<file path="config.mk">
export PLATFORM = ihp-sg13g2
export DESIGN_NAME = sha256_config_sync
export DESIGN_NICKNAME = d
export VERILOG_FILES = /design/src/rtl/sha256_config_sync.sv
export SDC_FILE = /design/constraint.sdc
export NUM_CORES = 1
export LEC_CHECK = 0
export ABC_AREA = 1
export BUFFER_PORTS_ARGS = -buffer_cell sg13g2_buf_2
export CAP_MARGIN = 20
export CORE_MARGIN = 20
export CORE_UTILIZATION = 49
export CTS_BUF_LIST = sg13g2_buf_16
export DETAILED_ROUTE_END_ITERATION = 12
export PLACE_DENSITY = 0.76
export SKIP_LAST_GASP = 1
export SLEW_MARGIN = 20
export SYNTH_ARGS = -nofsm -noshare
export SYNTH_HDL_FRONTEND = slang
export SYNTH_SLANG_ARGS = --single-unit
export TNS_END_PERCENT = 5
</file>
<file path="constraint.sdc">
create_clock -name clk -period 0.87 [get_ports clk]
set_clock_uncertainty 0.05 [all_clocks]
set_input_delay 0.087 -clock clk [delete_from_list [all_inputs] [get_ports clk]]
set_output_delay 0.087 -clock clk [all_outputs]
set_load 0.01 [all_outputs]
</file>
<file path="src/rtl/sha256_config_sync.sv">
// sha256_config_sync: pairs an ID stream with a config stream in arrival order.
// Each input has a one-entry holding register. The joined pair is loaded into a
// registered output stage.
// A holding register may refill in the same cycle it is drained, so a steady
// stream moves one pair per cycle.
module sha256_config_sync (
    input  logic        clk,
    input  logic        nrst,
    input  logic        en,
    input  logic        sync_rst,
    input  logic [5:0]  id_in,
    input  logic        id_in_last,
    input  logic        id_in_valid,
    output logic        id_in_ready,
    input  logic [63:0] cfg_in_size,
    input  logic [1:0]  cfg_in_scheme,
    input  logic        cfg_in_last,
    input  logic        cfg_in_valid,
    output logic        cfg_in_ready,
    output logic [63:0] cfg_out_size,
    output logic [1:0]  cfg_out_scheme,
    output logic [5:0]  cfg_out_id,
    output logic        cfg_out_last,
    output logic        cfg_out_valid,
    input  logic        cfg_out_ready
);

    // ID holding register (id_last is kept but never influences pairing)
    logic        id_full_q, id_full_d;
    logic [5:0]  id_data_q, id_data_d;
    logic        id_last_q, id_last_d;

    // Config holding register
    logic        cfg_full_q, cfg_full_d;
    logic [63:0] cfg_size_q, cfg_size_d;
    logic [1:0]  cfg_scheme_q, cfg_scheme_d;
    logic        cfg_last_q, cfg_last_d;

    // Output stage
    logic [63:0] out_size_q, out_size_d;
    logic [1:0]  out_scheme_q, out_scheme_d;
    logic [5:0]  out_id_q, out_id_d;
    logic        out_last_q, out_last_d;
    logic        out_valid_q, out_valid_d;

    logic        pair_join;
    logic        id_hs;
    logic        cfg_hs;

    // Join/ready decisions and next-state for holding registers and output stage
    always_comb begin
        pair_join    = id_full_q & cfg_full_q & (~out_valid_q | cfg_out_ready) & en;
        // Ready is forced low while nrst is held so nothing is accepted in reset
        id_in_ready  = nrst & en & (~id_full_q | pair_join);
        cfg_in_ready = nrst & en & (~cfg_full_q | pair_join);
        id_hs        = id_in_valid & id_in_ready;
        cfg_hs       = cfg_in_valid & cfg_in_ready;

        id_full_d    = id_full_q;
        id_data_d    = id_data_q;
        id_last_d    = id_last_q;
        cfg_full_d   = cfg_full_q;
        cfg_size_d   = cfg_size_q;
        cfg_scheme_d = cfg_scheme_q;
        cfg_last_d   = cfg_last_q;
        out_size_d   = out_size_q;
        out_scheme_d = out_scheme_q;
        out_id_d     = out_id_q;
        out_last_d   = out_last_q;
        out_valid_d  = out_valid_q;

        // A handshake on the input takes priority, so a drained entry can refill at once
        if (id_hs) begin
            id_full_d = 1'b1;
            id_data_d = id_in;
            id_last_d = id_in_last;
        end else if (pair_join) begin
            id_full_d = 1'b0;
        end

        if (cfg_hs) begin
            cfg_full_d   = 1'b1;
            cfg_size_d   = cfg_in_size;
            cfg_scheme_d = cfg_in_scheme;
            cfg_last_d   = cfg_in_last;
        end else if (pair_join) begin
            cfg_full_d = 1'b0;
        end

        // A new pair replaces the beat leaving this cycle; otherwise a completed beat clears
        // valid. A beat can still leave while en is low.
        if (pair_join) begin
            out_size_d   = cfg_size_q;
            out_scheme_d = cfg_scheme_q;
            out_id_d     = id_data_q;
            out_last_d   = cfg_last_q;
            out_valid_d  = 1'b1;
        end else if (out_valid_q && cfg_out_ready) begin
            out_valid_d = 1'b0;
        end
    end

    // State registers; hard reset and soft clear both drop everything in flight
    always_ff @(posedge clk) begin
        if (!nrst || sync_rst) begin
            id_full_q    <= 1'b0;
            id_data_q    <= '0;
            id_last_q    <= 1'b0;
            cfg_full_q   <= 1'b0;
            cfg_size_q   <= '0;
            cfg_scheme_q <= '0;
            cfg_last_q   <= 1'b0;
            out_size_q   <= '0;
            out_scheme_q <= '0;
            out_id_q     <= '0;
            out_last_q   <= 1'b0;
            out_valid_q  <= 1'b0;
        end else begin
            id_full_q    <= id_full_d;
            id_data_q    <= id_data_d;
            id_last_q    <= id_last_d;
            cfg_full_q   <= cfg_full_d;
            cfg_size_q   <= cfg_size_d;
            cfg_scheme_q <= cfg_scheme_d;
            cfg_last_q   <= cfg_last_d;
            out_size_q   <= out_size_d;
            out_scheme_q <= out_scheme_d;
            out_id_q     <= out_id_d;
            out_last_q   <= out_last_d;
            out_valid_q  <= out_valid_d;
        end
    end

    assign cfg_out_size   = out_size_q;
    assign cfg_out_scheme = out_scheme_q;
    assign cfg_out_id     = out_id_q;
    assign cfg_out_last   = out_last_q;
    assign cfg_out_valid  = out_valid_q;

endmodule

</file>
# After elaboration in Yosys (flattened, before gate mapping)
# Index checks and enable logic that the tools add are counted.
[op_classes]
reduce_logical = 6
bitwise_logic = 14
muxes = 5
[ops]
columns = ["operator", "n"]
rows = [
  ["$and A1 B1 Y1", 8],
  ["$reduce_bool A2 Y1", 3],
  ["$mux W1", 5],
  ["$not A1 Y1", 3],
  ["$or A1 B1 Y1", 3],
  ["$logic_and A1 B1 Y1", 1],
  ["$logic_not A1 Y1", 1],
  ["$logic_or A1 B1 Y1", 1],
]
[word_totals]
out_inout_bits = 76
inputBits = 81
ff_bits = 149
elab_cells = 36

# Logic depth before layout (Yosys ltp)
# Gate-level depths: netlist of run 1.
[logic_depth]
word_depth = 8
depth_mapped = 11
depth_no_buf = 7

# Worst setup path after synthesis of run 1
# OpenSTA, ideal clock, no wires.
[synth_path]
path_type = "register to register"
startpoint = "register out_valid_q, in the netlist cfg_out_valid"
endpoint = "register cfg_size_q[28]"
setup_slack_ps = -125
setup_time_ps = 132
stages_incl_launch_ff = 11
arrival_ps = 813
path_buffers = 4
cell_sequence = "dfrbpq_1 -> nand2_2 -> nand2_2 -> a21oi_2 -> buf_8 -> nand2_2 -> buf_8 -> buf_16 -> buf_16 -> nand2_2 -> a21oi_2"
[synth_via]
elab_chain_cells = 7
[synth_rtl]
columns = ["element", "line", "text"]
rows = [
  ["from (decl)", "44", "logic out_valid_q, out_valid_d;"],
  ["from (signal assigned)", "130", "out_valid_q <= out_valid_d;"],
  ["$not A1 Y1", "52", "pair_join = id_full_q & cfg_full_q & (~out_valid_q | cfg_out_ready) & en;"],
  ["$or A1 B1 Y1", "52", ""],
  ["$and A1 B1 Y1 (2 in a row)", "52", ""],
  ["$or A1 B1 Y1", "55", "cfg_in_ready = nrst & en & (~cfg_full_q | pair_join);"],
  ["$and A1 B1 Y1", "55", ""],
  ["$and A1 B1 Y1", "57", "cfg_hs = cfg_in_valid & cfg_in_ready;"],
  ["to (signal assigned)", "123", "cfg_size_q <= cfg_size_d;"],
  ["to (decl)", "35", "logic [63:0] cfg_size_q, cfg_size_d;"],
]
# Every way passes these cells.
# A chain may end at the register's enable or synchronous reset.

# Final worst setup path of run 1
[layout_path]
startpoint = "register out_valid_q, in the netlist cfg_out_valid"
endpoint = "register cfg_size_q[62]"
# Same word-level chain as after synthesis.

==> results of run 1 <==
==> worst max-delay path: stages (launching register included) <==
cell and delay [ns]:
dfrbpq_2 0.18, nand2_2 0.06, nand2_2 0.05, a21oi_2 0.09, buf_2 0.12, buf_8 0.10
buf_16 0.08, nand3_1 0.10, a21oi_1 0.13
==> final timing paths <==
path                    startpoint          endpoint  slack [ns]  cells past startpoint
hold / removal            id_in[1]      id_data_q[1]        0.03                      5
setup reg to reg     cfg_out_valid    cfg_size_q[62]       -0.24                      8
hold reg to reg   cfg_out_size[49]  cfg_out_size[49]        0.23                      2
setup / recovery     cfg_out_valid    cfg_size_q[62]       -0.24                      8
==> metrics by stage <==
| step | hold WS (ns) | area, sq um |
|---|---|---|
| floorplan | 0.155 | 13200 |
| global placement | 0.220 | 15600 |
| detailed placement | 0.222 | 15600 |
| CTS | 0.00107 | 19400 |
| global route | 0.0168 | 19600 |
| finish | 0.0270 | 19600 |
==> area by class of cell <==
class | instances | area (sq um) | area share
clock buffers | 49 | 2220 | 0.113
clock inverters | 11 | 59.9 | 0.00306
inverters | 85 | 468 | 0.0239
multi-input cells | 386 | 3600 | 0.184
flip-flops and latches | 149 | 7300 | 0.373
tie cells | 149 | 1080 | 0.0552
repair buffers | 362 | 4860 | 0.248
==> power by group <==
| part | total (mW) | switching, mW | internal, mW |
|---|---|---|---|
| Sequential | 9.38 | 0.0196 | 9.36 |
| Combinational | 0.979 | 0.444 | 0.536 |
| Clock | 11.1 | 2.89 | 8.18 |
| Total | 21.4 | 3.36 | 18.1 |
==> cell usage in the layout, fill, tap and decap left out <==
master / instances
a21oi_1: 120
a21oi_2: 25
buf_1: 50
buf_16: 61
buf_2: 170
buf_4: 17
buf_8: 44
dfrbpq_1: 146
dfrbpq_2: 3
dlygate4sd3_1: 69
inv_1: 93
inv_2: 3
nand2_1: 52
nand2_2: 28
nand2b_1: 6
nand3_1: 74
nor2b_1: 7
nor2b_2: 1
o21ai_1: 73
tiehi: 149
==> cells by family after synthesis <==
| group | synth area share |
|---|---|
| other | 0.000597 |
| buffers and inverters | 0.106 |
| AND/OR/NAND/NOR | 0.121 |
| flip-flops | 0.601 |
| AO/OA/AOI/OAI | 0.172 |
==> Yosys cell counts, drive strengths merged <==
master    n
nand3    74
o21ai    73
tiehi     1
a21oi   145
nor2b     8
buf      59
nand2    80
nand2b    6
dfrbpq  149
inv      85
==> metal layers <==
metal,vias up,track usage,share of wire
Metal5,-,0,0
Metal1,3243,-,-
Metal2,2789,0.272,0.58
Metal3,176,0.136,0.38
Metal4,0,0.00125,0.039
==> state kept, by name (all words and copies together), names as in the netlist <==
signal	cells
cfg_out_valid	1
cfg_out_last	1
cfg_size_q	64
cfg_out_id	6
cfg_full_q	1
cfg_out_size	64
cfg_last_q	1
id_data_q	6
cfg_scheme_q	2
id_full_q	1
cfg_out_scheme	2
==> repair_timing <==
item,CTS,global route
resized for setup,22,28
hold buffers,69,0
pin swaps,7,8
hold endpoints to repair,69,0
gates cloned,0,0
setup endpoints to repair,150,151
setup buffers,13,7
==> summary.txt, run 1 <==
Floorplan
  • Die Wd: 197 um
  • Initial Util: 0.512
  • IO Pins: 157
  • Die height: 197 um
  • # rows: 40
  • # Taps: 0
  • Die Area: 39000 sq um
  • Core Region: 23700 sq um

Timing
  • Final period util: 1.27
  • Slew @ Worst Pin: 0.153 ns
  • Final setup viols: 151
  • Sum Neg Setup Slack: -28.09 ns
  • Setup slack after layout: -0.238 ns
  • Slew HR: 0.939
  • RSZ-0062 raised after global routing: yes
  • Max-fanout violation count: 1
  • Post-layout min period: 1.11 ns
  • Fmax: between 0.9 and 1 GHz
  • Final slew viol count: 0
  • Hold Fails Final Rpt: 0

Global route
  • First-pass GRT wire length: 43700 um
  • Initial antenna violation count: 0
  • Largest net degree at the start of global routing: 17
  • Remaining Overflow, GRT: 0
  • Vias in the first global route: approximately 6200
  • Total Routing Usage GR: 0.0983

Detailed routing
  • DR vias: approximately 6200
  • Drt drc: 0
  • Initial drt markers: 335
  • Drt pass-1 iters: 4
  • WL Metal2: 16800 um
  • Metal3 wire length: 11200 um
  • Final ANT Viol Nets: 0
  • DR WL/cell: 24.5 um
  • Metal4 WL post-DR: 1130 um
  • WL final: 29100 um
  • Drt via density: 5.21

Placed design
  • Port bufs: roughly 160
  • Number of instances in the placed design: 1043
  • Hpwl dp: approximately 19000 um
  • Worst setup slack after placement: -0.193 ns
  • Routability-driven placement congestion ratio: approximately 0.55

Pwr
  • Pwr Total: between 20 and 25 mW
  • VDD IR max: 32.3 mV
  • Pleak: around 470 nW
  • Cell Pwr Density: 1090 nW/um^2

Flow run
  • Maxcap violations: 0

Worst hold path
  • Hold/Removal Path Class: input pin to flip-flop

Clock network
  • Clk buf depth: 3
  • Clock latency at the later pin of the worst-skew pair: 0.29 ns
  • Clk sinks: 149
  • Total CTS buffers: 49
  • CTS root buffer: buf_16
  • Clk slew on worst S/H paths: 0.02 ns
  • H-tree levels: 5
  • CTS tree: done

Finish
  • Final #Nets: 1263
  • Fin util: 0.826
  • Share of cells above drive strength 1: 0.296
  • Layout Cells excl Fill: 1191
  • Filler cell count: 787
  • # diodes: 0
  • P&R area growth vs syn: 61.3%

Logic synthesis
  • Area contributors post-synth: dfrbpq_1 (60%), a21oi_1 (9.3%), nand3_1 (5.5%)
  • Yosys top cell by area: dfrbpq_1
  • Synthesized area: 12200 sq um
  • Post-synth cell types: 18
  • YS warnings: 1
  • Sequential-to-total area share from yosys stat: 0.601
  • Post-synthesis sequential element count: 149
  • Syn Area/Cell: ~18 sq um
  • Post-synth top area share: 0.601
  • Mapped Cells: 680

Setup path
  • WP data arrival: 1.20 ns
  • CP max FO: 7
  • Capturing element type of the critical path: flip-flop
  • Critical path class: flip-flop to flip-flop
  • WP data required: between 0.9 and 1 ns
  • Worst Setup Start Kind: flip-flop

Status
  • Failing checks: fanout limit, setup timing
  • Outcome: finished with violations
Note: power is estimated with default switching activity, not from simulation.
==> run 2, diff against run 1 <==
--- a/config.mk
+++ b/config.mk
@@ -9,10 +9,11 @@
 export BUFFER_PORTS_ARGS = -buffer_cell sg13g2_buf_2
 export CAP_MARGIN = 20
 export CORE_MARGIN = 20
-export CORE_UTILIZATION = 49
-export CTS_BUF_LIST = sg13g2_buf_16
+export CORE_UTILIZATION = 50
+export CTS_BUF_LIST = sg13g2_buf_2
 export DETAILED_ROUTE_END_ITERATION = 12
-export PLACE_DENSITY = 0.76
+export PLACE_DENSITY = 0.77
+export RECOVER_POWER = 50
 export SKIP_LAST_GASP = 1
 export SLEW_MARGIN = 20
 export SYNTH_ARGS = -nofsm -noshare
==> run 2 against run 1 <==
  * First-iteration DRC count grew 17%
  * Global-route usage is 0.12 points higher
  * Largest cell class unchanged
  * Critical path depth is the same
  * Worst setup slack worse by 0.18 ns
  * Power decreased by 39%
  * The flow still finishes with violations (fanout limit, setup timing)
  * Critical endpoint is now cfg_size_q[56]
  * Highest routed layer unchanged
  * Register-to-register slack worse by 0.18 ns
  * Critical path type unchanged
  * Worst hold slack gained 0.032 ns
==> summary.txt, run 2 (synthesized netlist as in run 1, its figures left out) <==
Setup path
  • Crit path largest cell delay: 0.21 ns (+0.03 ns)
  • WP data required: 1.11 ns (+0.15 ns)
  • Capturing element type of the critical path: flip-flop
  • Worst Setup Start Kind: flip-flop
  • R2R Path Start: cfg_full_q
  • CP max FO: 6 (-1)
  • Slowest cell on the critical path: dfrbpq_2
  • Critical path class: flip-flop to flip-flop
  • Critical R2R Capture: cfg_size_q[56]
  • R2r setup slk: -0.42 ns (-0.18 ns)
  • Critical path origin: cfg_full_q
  • Critical path, cell by cell: buf_1 > a21oi_2 > buf_8 > buf_1 > buf_4 > buf_2 > nand3_1 > a21oi_2
  • Cells on worst reg2reg path: 8 (unchanged)
  • Critical Path End: cfg_size_q[56]
  • WP data arrival: 1.53 ns (+0.33 ns)

Detailed routing
  • DR WL/cell: 23.6 um (-3.3%)
  • Drt drc: 0 (unchanged)
  • Final ANT Viol Nets: 0 (unchanged)
  • Drt pass-1 iters: 5 (+1)
  • Initial drt markers: 393 (+17%)
  • Drt via density: 5.15 (-1.3%)
  • WL final: 29000 um (-0.58%)
  • DR vias: 6305 (+1.6%)

Timing
  • Slew HR: 0.925 (-0.0145)
  • Final slew viol count: 0 (unchanged)
  • Slew @ Worst Pin: 0.189 ns (+0.0365 ns)
  • Fmax: 0.777 GHz (-14%)
  • Max-fanout violation count: 1 (unchanged)
  • Setup slack after layout: -0.417 ns (-0.179 ns)
  • Sum Neg Setup Slack: -43.36 ns (-15.27 ns)
  • RSZ-0062 raised after global routing: yes
  • Post-layout min period: 1.29 ns (+0.179 ns)
  • Hold_ws: 0.0592 ns (+0.0321 ns)
  • Hold Fails Final Rpt: 0 (unchanged)
  • Final setup viols: 155 (+2.6%)
  • Final period util: 1.48 (+0.206)

Clock network
  • Clk buf depth: 3 (unchanged)
  • Clk sinks: 149 (unchanged)
  • CTS tree: done
  • CTS root buffer: buf_2
  • H-tree levels: 5 (unchanged)
  • Clock latency at the later pin of the worst-skew pair: 0.43 ns (+0.14 ns)
  • Total CTS buffers: 49 (unchanged)
  • Clk slew on worst S/H paths: 0.06 ns (+0.04 ns)

Pwr
  • Switching power: 2.15 mW (-36%)
  • Sequential power share: 0.708 (+0.270)
  • Pleak: 492 nW (+3.8%)
  • VDD IR max: 7.63 mV (-76%)
  • Cell Pwr Density: 729 nW/um^2 (-33%)
  • Pwr Total: 13.1 mW (-39%)
  • Power Internal: 11.0 mW (-39%)
  • Switching Fraction: 0.164 (+0.00703)
  • Logic pwr share: 0.077 (+0.031)
  • Clock group share of total power: 0.215 (-0.302)

Status
  • Failing checks: fanout limit, setup timing
  • Outcome: finished with violations

Flow run
  • Maxcap violations: 0 (unchanged)

Placed design
  • Port bufs: 155 (unchanged)
  • Worst setup slack after placement: -0.216 ns (-0.0228 ns)
  • Placed cell area: 15500 sq um (-0.84%)
  • Hpwl dp: 19400 um (+0.63%)
  • Routability-driven placement congestion ratio: 0.539 (-1.6%)

Finish
  • Filler cell count: 955 (+21%)
  • # diodes: 0 (unchanged)
  • Final #Nets: 1297 (+2.7%)
  • Multi-input logic area: 3590 sq um (-0.30%)
  • Design Area, Final: 18000 sq um (-8.1%)
  • Most frequent cells in the layout: buf_2 (229), tiehi (149), dfrbpq_1 (147)
  • Share of cells above drive strength 1: 0.287 (-0.00820)
  • P&R area growth vs syn: 48.1%
  • Commonest non-fill, non-tap cell in the layout: buf_2
  • Storage element area: 7300 sq um (about the same)

Floorplan
  • Die Area: 38400 sq um (-1.6%)
  • Die height: 196 um (-0.80%)
  • # Taps: 0 (unchanged)
  • Initial Util: 0.517 (+0.00474)
  • IO Pins: 157 (unchanged)
  • Die Wd: 196 um (-0.80%)
  • Core Region: 23500 sq um (-0.92%)
  • # rows: 40 (unchanged)

Global route
  • Remaining Overflow, GRT: 0 (unchanged)
  • Largest net degree at the start of global routing: 17 (unchanged)
  • Vias in the first global route: 6495 (+4.3%)
  • Initial antenna violation count: 0 (unchanged)
  • First-pass GRT wire length: 44200 um (+1.2%)
  • Total Routing Usage GR: 0.0994 (+0.00117)

Worst hold path
  • Hold/Removal Path Class: input pin to flip-flop
[run 2: cell count changes in the layout (fill, tap and decap cells not counted), sizes merged]
cell / change
buf: +22
dlygate4sd3: +12
[run 2: cell type report]
cell class              instances  share of cell area
clock buffers                  49              0.0247
clock inverters                11             0.00333
inverters                      85              0.0260
multi-input cells             386               0.199
flip-flops and latches        149               0.406
tie cells                     149              0.0601
repair buffers                396               0.281
[run 2: power groups by stage]
stage / registers (mW) / clock network [mW] / logic, mW
floorplan: 9.43 / 0 / 0.378
global placement: 9.44 / 0 / 0.682
detailed placement: 9.44 / 0 / 0.689
CTS: 9.28 / 2.85 / 0.944
global route: 9.26 / 3.22 / 1.09
finish: 9.28 / 2.82 / 1.01
[run 2: metrics by stage]
stage | cells | utilization
2_1_floorplan | 828 | -
3_3_place_gp | 1056 | 0.658
3_5_place_dp | 1056 | 0.658
4_1_cts | 1217 | 0.758
5_1_grt | 1225 | 0.765
6_report | 1225 | 0.765
[run 2: critical path: cells and delay by family, from the launching register on]
family / cells / cell delay, ns
flip-flops: 1 / 0.21
AO/OA/AOI/OAI: 2 / 0.27
buffers and inverters: 5 / 0.50
AND/OR/NAND/NOR: 1 / 0.12
[run 2: per-layer routing]
layer,GRT usage,wire length (um),part of all wire,up-vias
Metal5,0,0,0,-
Metal4,0.00736,1480,0.051,0
Metal3,0.141,11400,0.39,184
Metal2,0.264,16100,0.56,2830
Metal1,-,-,-,3291
[run 2: what timing repair did]
item	in CTS	in global routing
setup endpoints to repair	195	225
pin swaps	8	4
setup buffers	25	11
endpoints found under the hold margin	79	11
gates resized for setup	36	9
hold buffers	78	3
[run 2: worst min-delay path by stage]
stage | slack [ns] | endpoint | start | cells past startpoint
detailed placement | 0.22 | cfg_size_q[48] | cfg_in_size[48] | 3
CTS | 0.0009 | cfg_out_size[62] | sync_rst | 6
global route | 0.003 | id_data_q[5] | sync_rst | 7
finish | 0.06 | id_data_q[5] | sync_rst | 7
floorplan | 0.16 | cfg_last_q | cfg_in_last | 2
global placement | 0.22 | cfg_scheme_q[1] | cfg_in_scheme[1] | 3
==> run 3, diff against run 2 <==
--- a/config.mk
+++ b/config.mk
@@ -12,6 +12,7 @@
 export CORE_UTILIZATION = 50
 export CTS_BUF_LIST = sg13g2_buf_2
 export DETAILED_ROUTE_END_ITERATION = 12
+export GPL_TIMING_DRIVEN = 0
 export PLACE_DENSITY = 0.77
 export RECOVER_POWER = 50
 export SKIP_LAST_GASP = 1
==> run 3 against run 2 <==
  * Worst hold slack worse by 0.11 ns
  * The flow finishes with violations (hold timing, fanout limit, setup timing)
  * First-iteration DRC count decreased by 10%
  * Core utilization shrank 2.6 points
  * Critical path type is now input pin to flip-flop
  * Non-clock buffer count fell by 37
  * Count of clock-buffer cells in the layout did not move
==> summary.txt, run 3 (synthesized netlist as in run 1, its figures left out) <==
Status
  • Outcome: finished with violations
  • Failing checks: hold timing, fanout limit, setup timing

Finish
  • Design Area, Final: 17400 sq um (-3.3%)
  • Fin util: 0.740 (-0.0256)
  • Commonest non-fill, non-tap cell in the layout: buf_2
  • Share of cells above drive strength 1: 0.269 (-0.0180)
  • Most frequent cells in the layout: buf_2 (220), tiehi (149), dfrbpq_1 (147)
  • P&R area growth vs syn: 43.2%
  • Layout Cells excl Fill: 1188 (-3.0%)
  • Final #Nets: 1260 (-2.9%)
  • # diodes: 0 (unchanged)

Pwr
  • Switching power: 2.17 mW (+1.0%)
  • Cell Pwr Density: 753 nW/um^2 (+3.3%)
  • Sequential power share: 0.708 (about the same)
  • Pleak: 512 nW (+4.1%)
  • Clock group share of total power: 0.218 (+0.003)
  • Switching Fraction: 0.165 (+0.00185)
  • Logic pwr share: 0.074 (-0.003)
  • VDD IR max: 8.66 mV (+14%)
  • Power Internal: 10.9 mW (-0.34%)

Placed design
  • Port bufs: 153 (-1.3%)
  • Placed cell area: 15000 sq um (-3.2%)
  • Routability-driven placement congestion ratio: 0.536 (-0.45%)
  • Hpwl dp: 20500 um (+6.0%)
  • Number of instances in the placed design: 1033 (-2.2%)

Clock network
  • CTS tree: done
  • Clk slew on worst S/H paths: 0.06 ns (about the same)
  • Clock latency at the later pin of the worst-skew pair: 0.45 ns (+0.02 ns)
  • Clk sinks: 149 (unchanged)
  • H-tree levels: 5 (unchanged)
  • CTS root buffer: buf_2
  • Clk buf depth: 3 (unchanged)
  • Total CTS buffers: 49 (unchanged)

Global route
  • Vias in the first global route: 6320 (-2.7%)
  • Remaining Overflow, GRT: 0 (unchanged)
  • Initial antenna violation count: 0 (unchanged)
  • First-pass GRT wire length: 43600 um (-1.3%)
  • Total Routing Usage GR: 0.0990 (-0.000378)
  • Largest net degree at the start of global routing: 17 (unchanged)

Detailed routing
  • WL Metal2: 16300 um (+1.2%)
  • Drt drc: 0 (unchanged)
  • DR vias: 6047 (-4.1%)
  • Drt via density: 5.09 (-1.1%)
  • Metal4 WL post-DR: 699 um (-53%)
  • Drt pass-1 iters: 5 (unchanged)
  • Final ANT Viol Nets: 0 (unchanged)
  • Metal3 wire length: 11400 um (+0.49%)
  • Initial drt markers: 353 (-10%)
  • WL final: 28400 um (-1.8%)
  • DR WL/cell: 23.9 um (+1.3%)

Timing
  • Final setup viols: 174 (+12%)
  • Hold_ws: -0.0540 ns (-0.113 ns)
  • Sum Neg Setup Slack: -46.34 ns (-2.98 ns)
  • Fmax: 0.761 GHz (-2.1%)
  • Slew @ Worst Pin: 0.259 ns (+0.0699 ns)
  • Slew HR: 0.897 (-0.0279)
  • Hold Fails Final Rpt: 2 (+2)
  • Max-fanout violation count: 1 (unchanged)
  • Setup slack after layout: -0.444 ns (-0.0272 ns)
  • Post-layout min period: 1.31 ns (+0.0272 ns)
  • Final period util: 1.51 (+0.0313)
  • Final slew viol count: 0 (unchanged)
  • RSZ-0062 raised after global routing: yes

Floorplan
  • Core Region: 23500 sq um (unchanged)
  • Die Area: 38400 sq um (unchanged)
  • Initial Util: 0.517 (unchanged)
  • # Taps: 0 (unchanged)
  • IO Pins: 157 (unchanged)
  • Die Wd: 196 um (unchanged)
  • # rows: 40 (unchanged)
  • Die height: 196 um (unchanged)

Setup path
  • Most used cell, CP: buf_1
  • Critical R2R Capture: cfg_size_q[26]
  • Cells on worst reg2reg path: 11 (+3)
  • CP max FO: 8 (+2)
  • Critical path class: input pin to flip-flop
  • Buf/Inv on CP: 6 (+1)
  • Critical path, cell by cell: buf_2 > dlygate4sd3_1 > buf_4 > buf_1 > buf_1 > buf_1 > nand3_1 > a21oi_2
  • Slowest cell on the critical path: dlygate4sd3_1
  • Capturing element type of the critical path: flip-flop
  • Crit path largest cell delay: 0.46 ns (+0.25 ns)
  • WP data arrival: 1.58 ns (+0.05 ns)
  • Worst Setup Start Kind: input pin
  • CP top delay family: buffers and inverters
  • Critical path origin: cfg_in_valid
  • WP data required: 1.13 ns (+0.02 ns)
  • R2r setup slk: -0.42 ns (about the same)
  • R2R Path Start: cfg_out_valid

Flow run
  • Maxcap violations: 0 (unchanged)

Worst hold path
  • Hold EP: id_full_q
  • Hold Path Cell Cnt: 6 (-1)
  • Hold/Removal Path Class: input pin to flip-flop
  • Worst hold start: en
## run 3: cell count changes in the layout (fill, tap and decap cells not counted), moves of 3 or more
cell and delta:
buf_1 -7, buf_16 -3, buf_2 -9, buf_4 -12, buf_8 -8
## run 3: area by class of cell
cell class                 count  area [sq um]
buffer                        59           891
clock buffer                  49           445
clock inverter                11          59.9
fill                        1002          6120
inverter                      85           468
multi-input combinational    386          3580
sequential                   149          7300
tie                          149          1080
timing repair buffer         300          3570
## run 3: routing by layer
| layer | global-route usage | vias to the layer above | share of wire |
|---|---|---|---|
| Metal1 | - | 3204 | - |
| Metal2 | 0.270 | 2709 | 0.57 |
| Metal3 | 0.141 | 132 | 0.40 |
| Metal4 | 0 | 2 | 0.025 |
| Metal5 | 0 | - | 0.00021 |
## run 3: what timing repair did
action                                 CTS  global route
setup endpoints to repair              225           225
pin swaps                                5             5
endpoints found under the hold margin   84             4
resized for setup                       38            26
setup buffers                            6             6
hold buffers                            81             2
## run 3: how the worst max path moves through the flow
stage / endpoint / slack, ns / cells after the start
3_5_place_dp: cfg_size_q[37] / -0.83 / 12
3_3_place_gp: cfg_size_q[33] / -0.18 / 12
5_1_grt: cfg_in_ready / -0.50 / 6
6_report: cfg_size_q[26] / -0.44 / 8
2_1_floorplan: cfg_size_q[28] / -0.11 / 10
4_1_cts: id_in_ready / -0.40 / 5
## run 3: power groups by stage
| stage | clock [mW] | sequential [mW] | combinational [mW] |
|---|---|---|---|
| after floorplan | 0 | 9.43 | 0.378 |
| after global placement | 0 | 9.44 | 0.584 |
| after detailed placement | 0 | 9.44 | 0.631 |
| after CTS | 2.86 | 9.28 | 0.909 |
| after global routing | 3.17 | 9.26 | 1.05 |
| final | 2.85 | 9.28 | 0.969 |
## run 3: worst register-to-register path, stage by stage (launching register included)
cell and delay (ns):
dfrbpq_2 0.20, nand2_2 0.07, nand2_2 0.06, a21oi_2 0.08, buf_8 0.10, buf_1 0.08, buf_8 0.08, buf_8 0.08
buf_8 0.08, buf_8 0.08, nand3_1 0.11, a21oi_2 0.09
## run 3: per-stage QoR
stage | hold WS (ns) | setup WS, ns | power (mW)
after global routing | -0.0958 | -0.500 | 13.5
after detailed placement | 0.227 | -0.829 | 10.1
after global placement | 0.223 | -0.184 | 10.0
after floorplan | 0.155 | -0.108 | 9.81
after CTS | -0.131 | -0.403 | 13.0
final | -0.0540 | -0.444 | 13.1
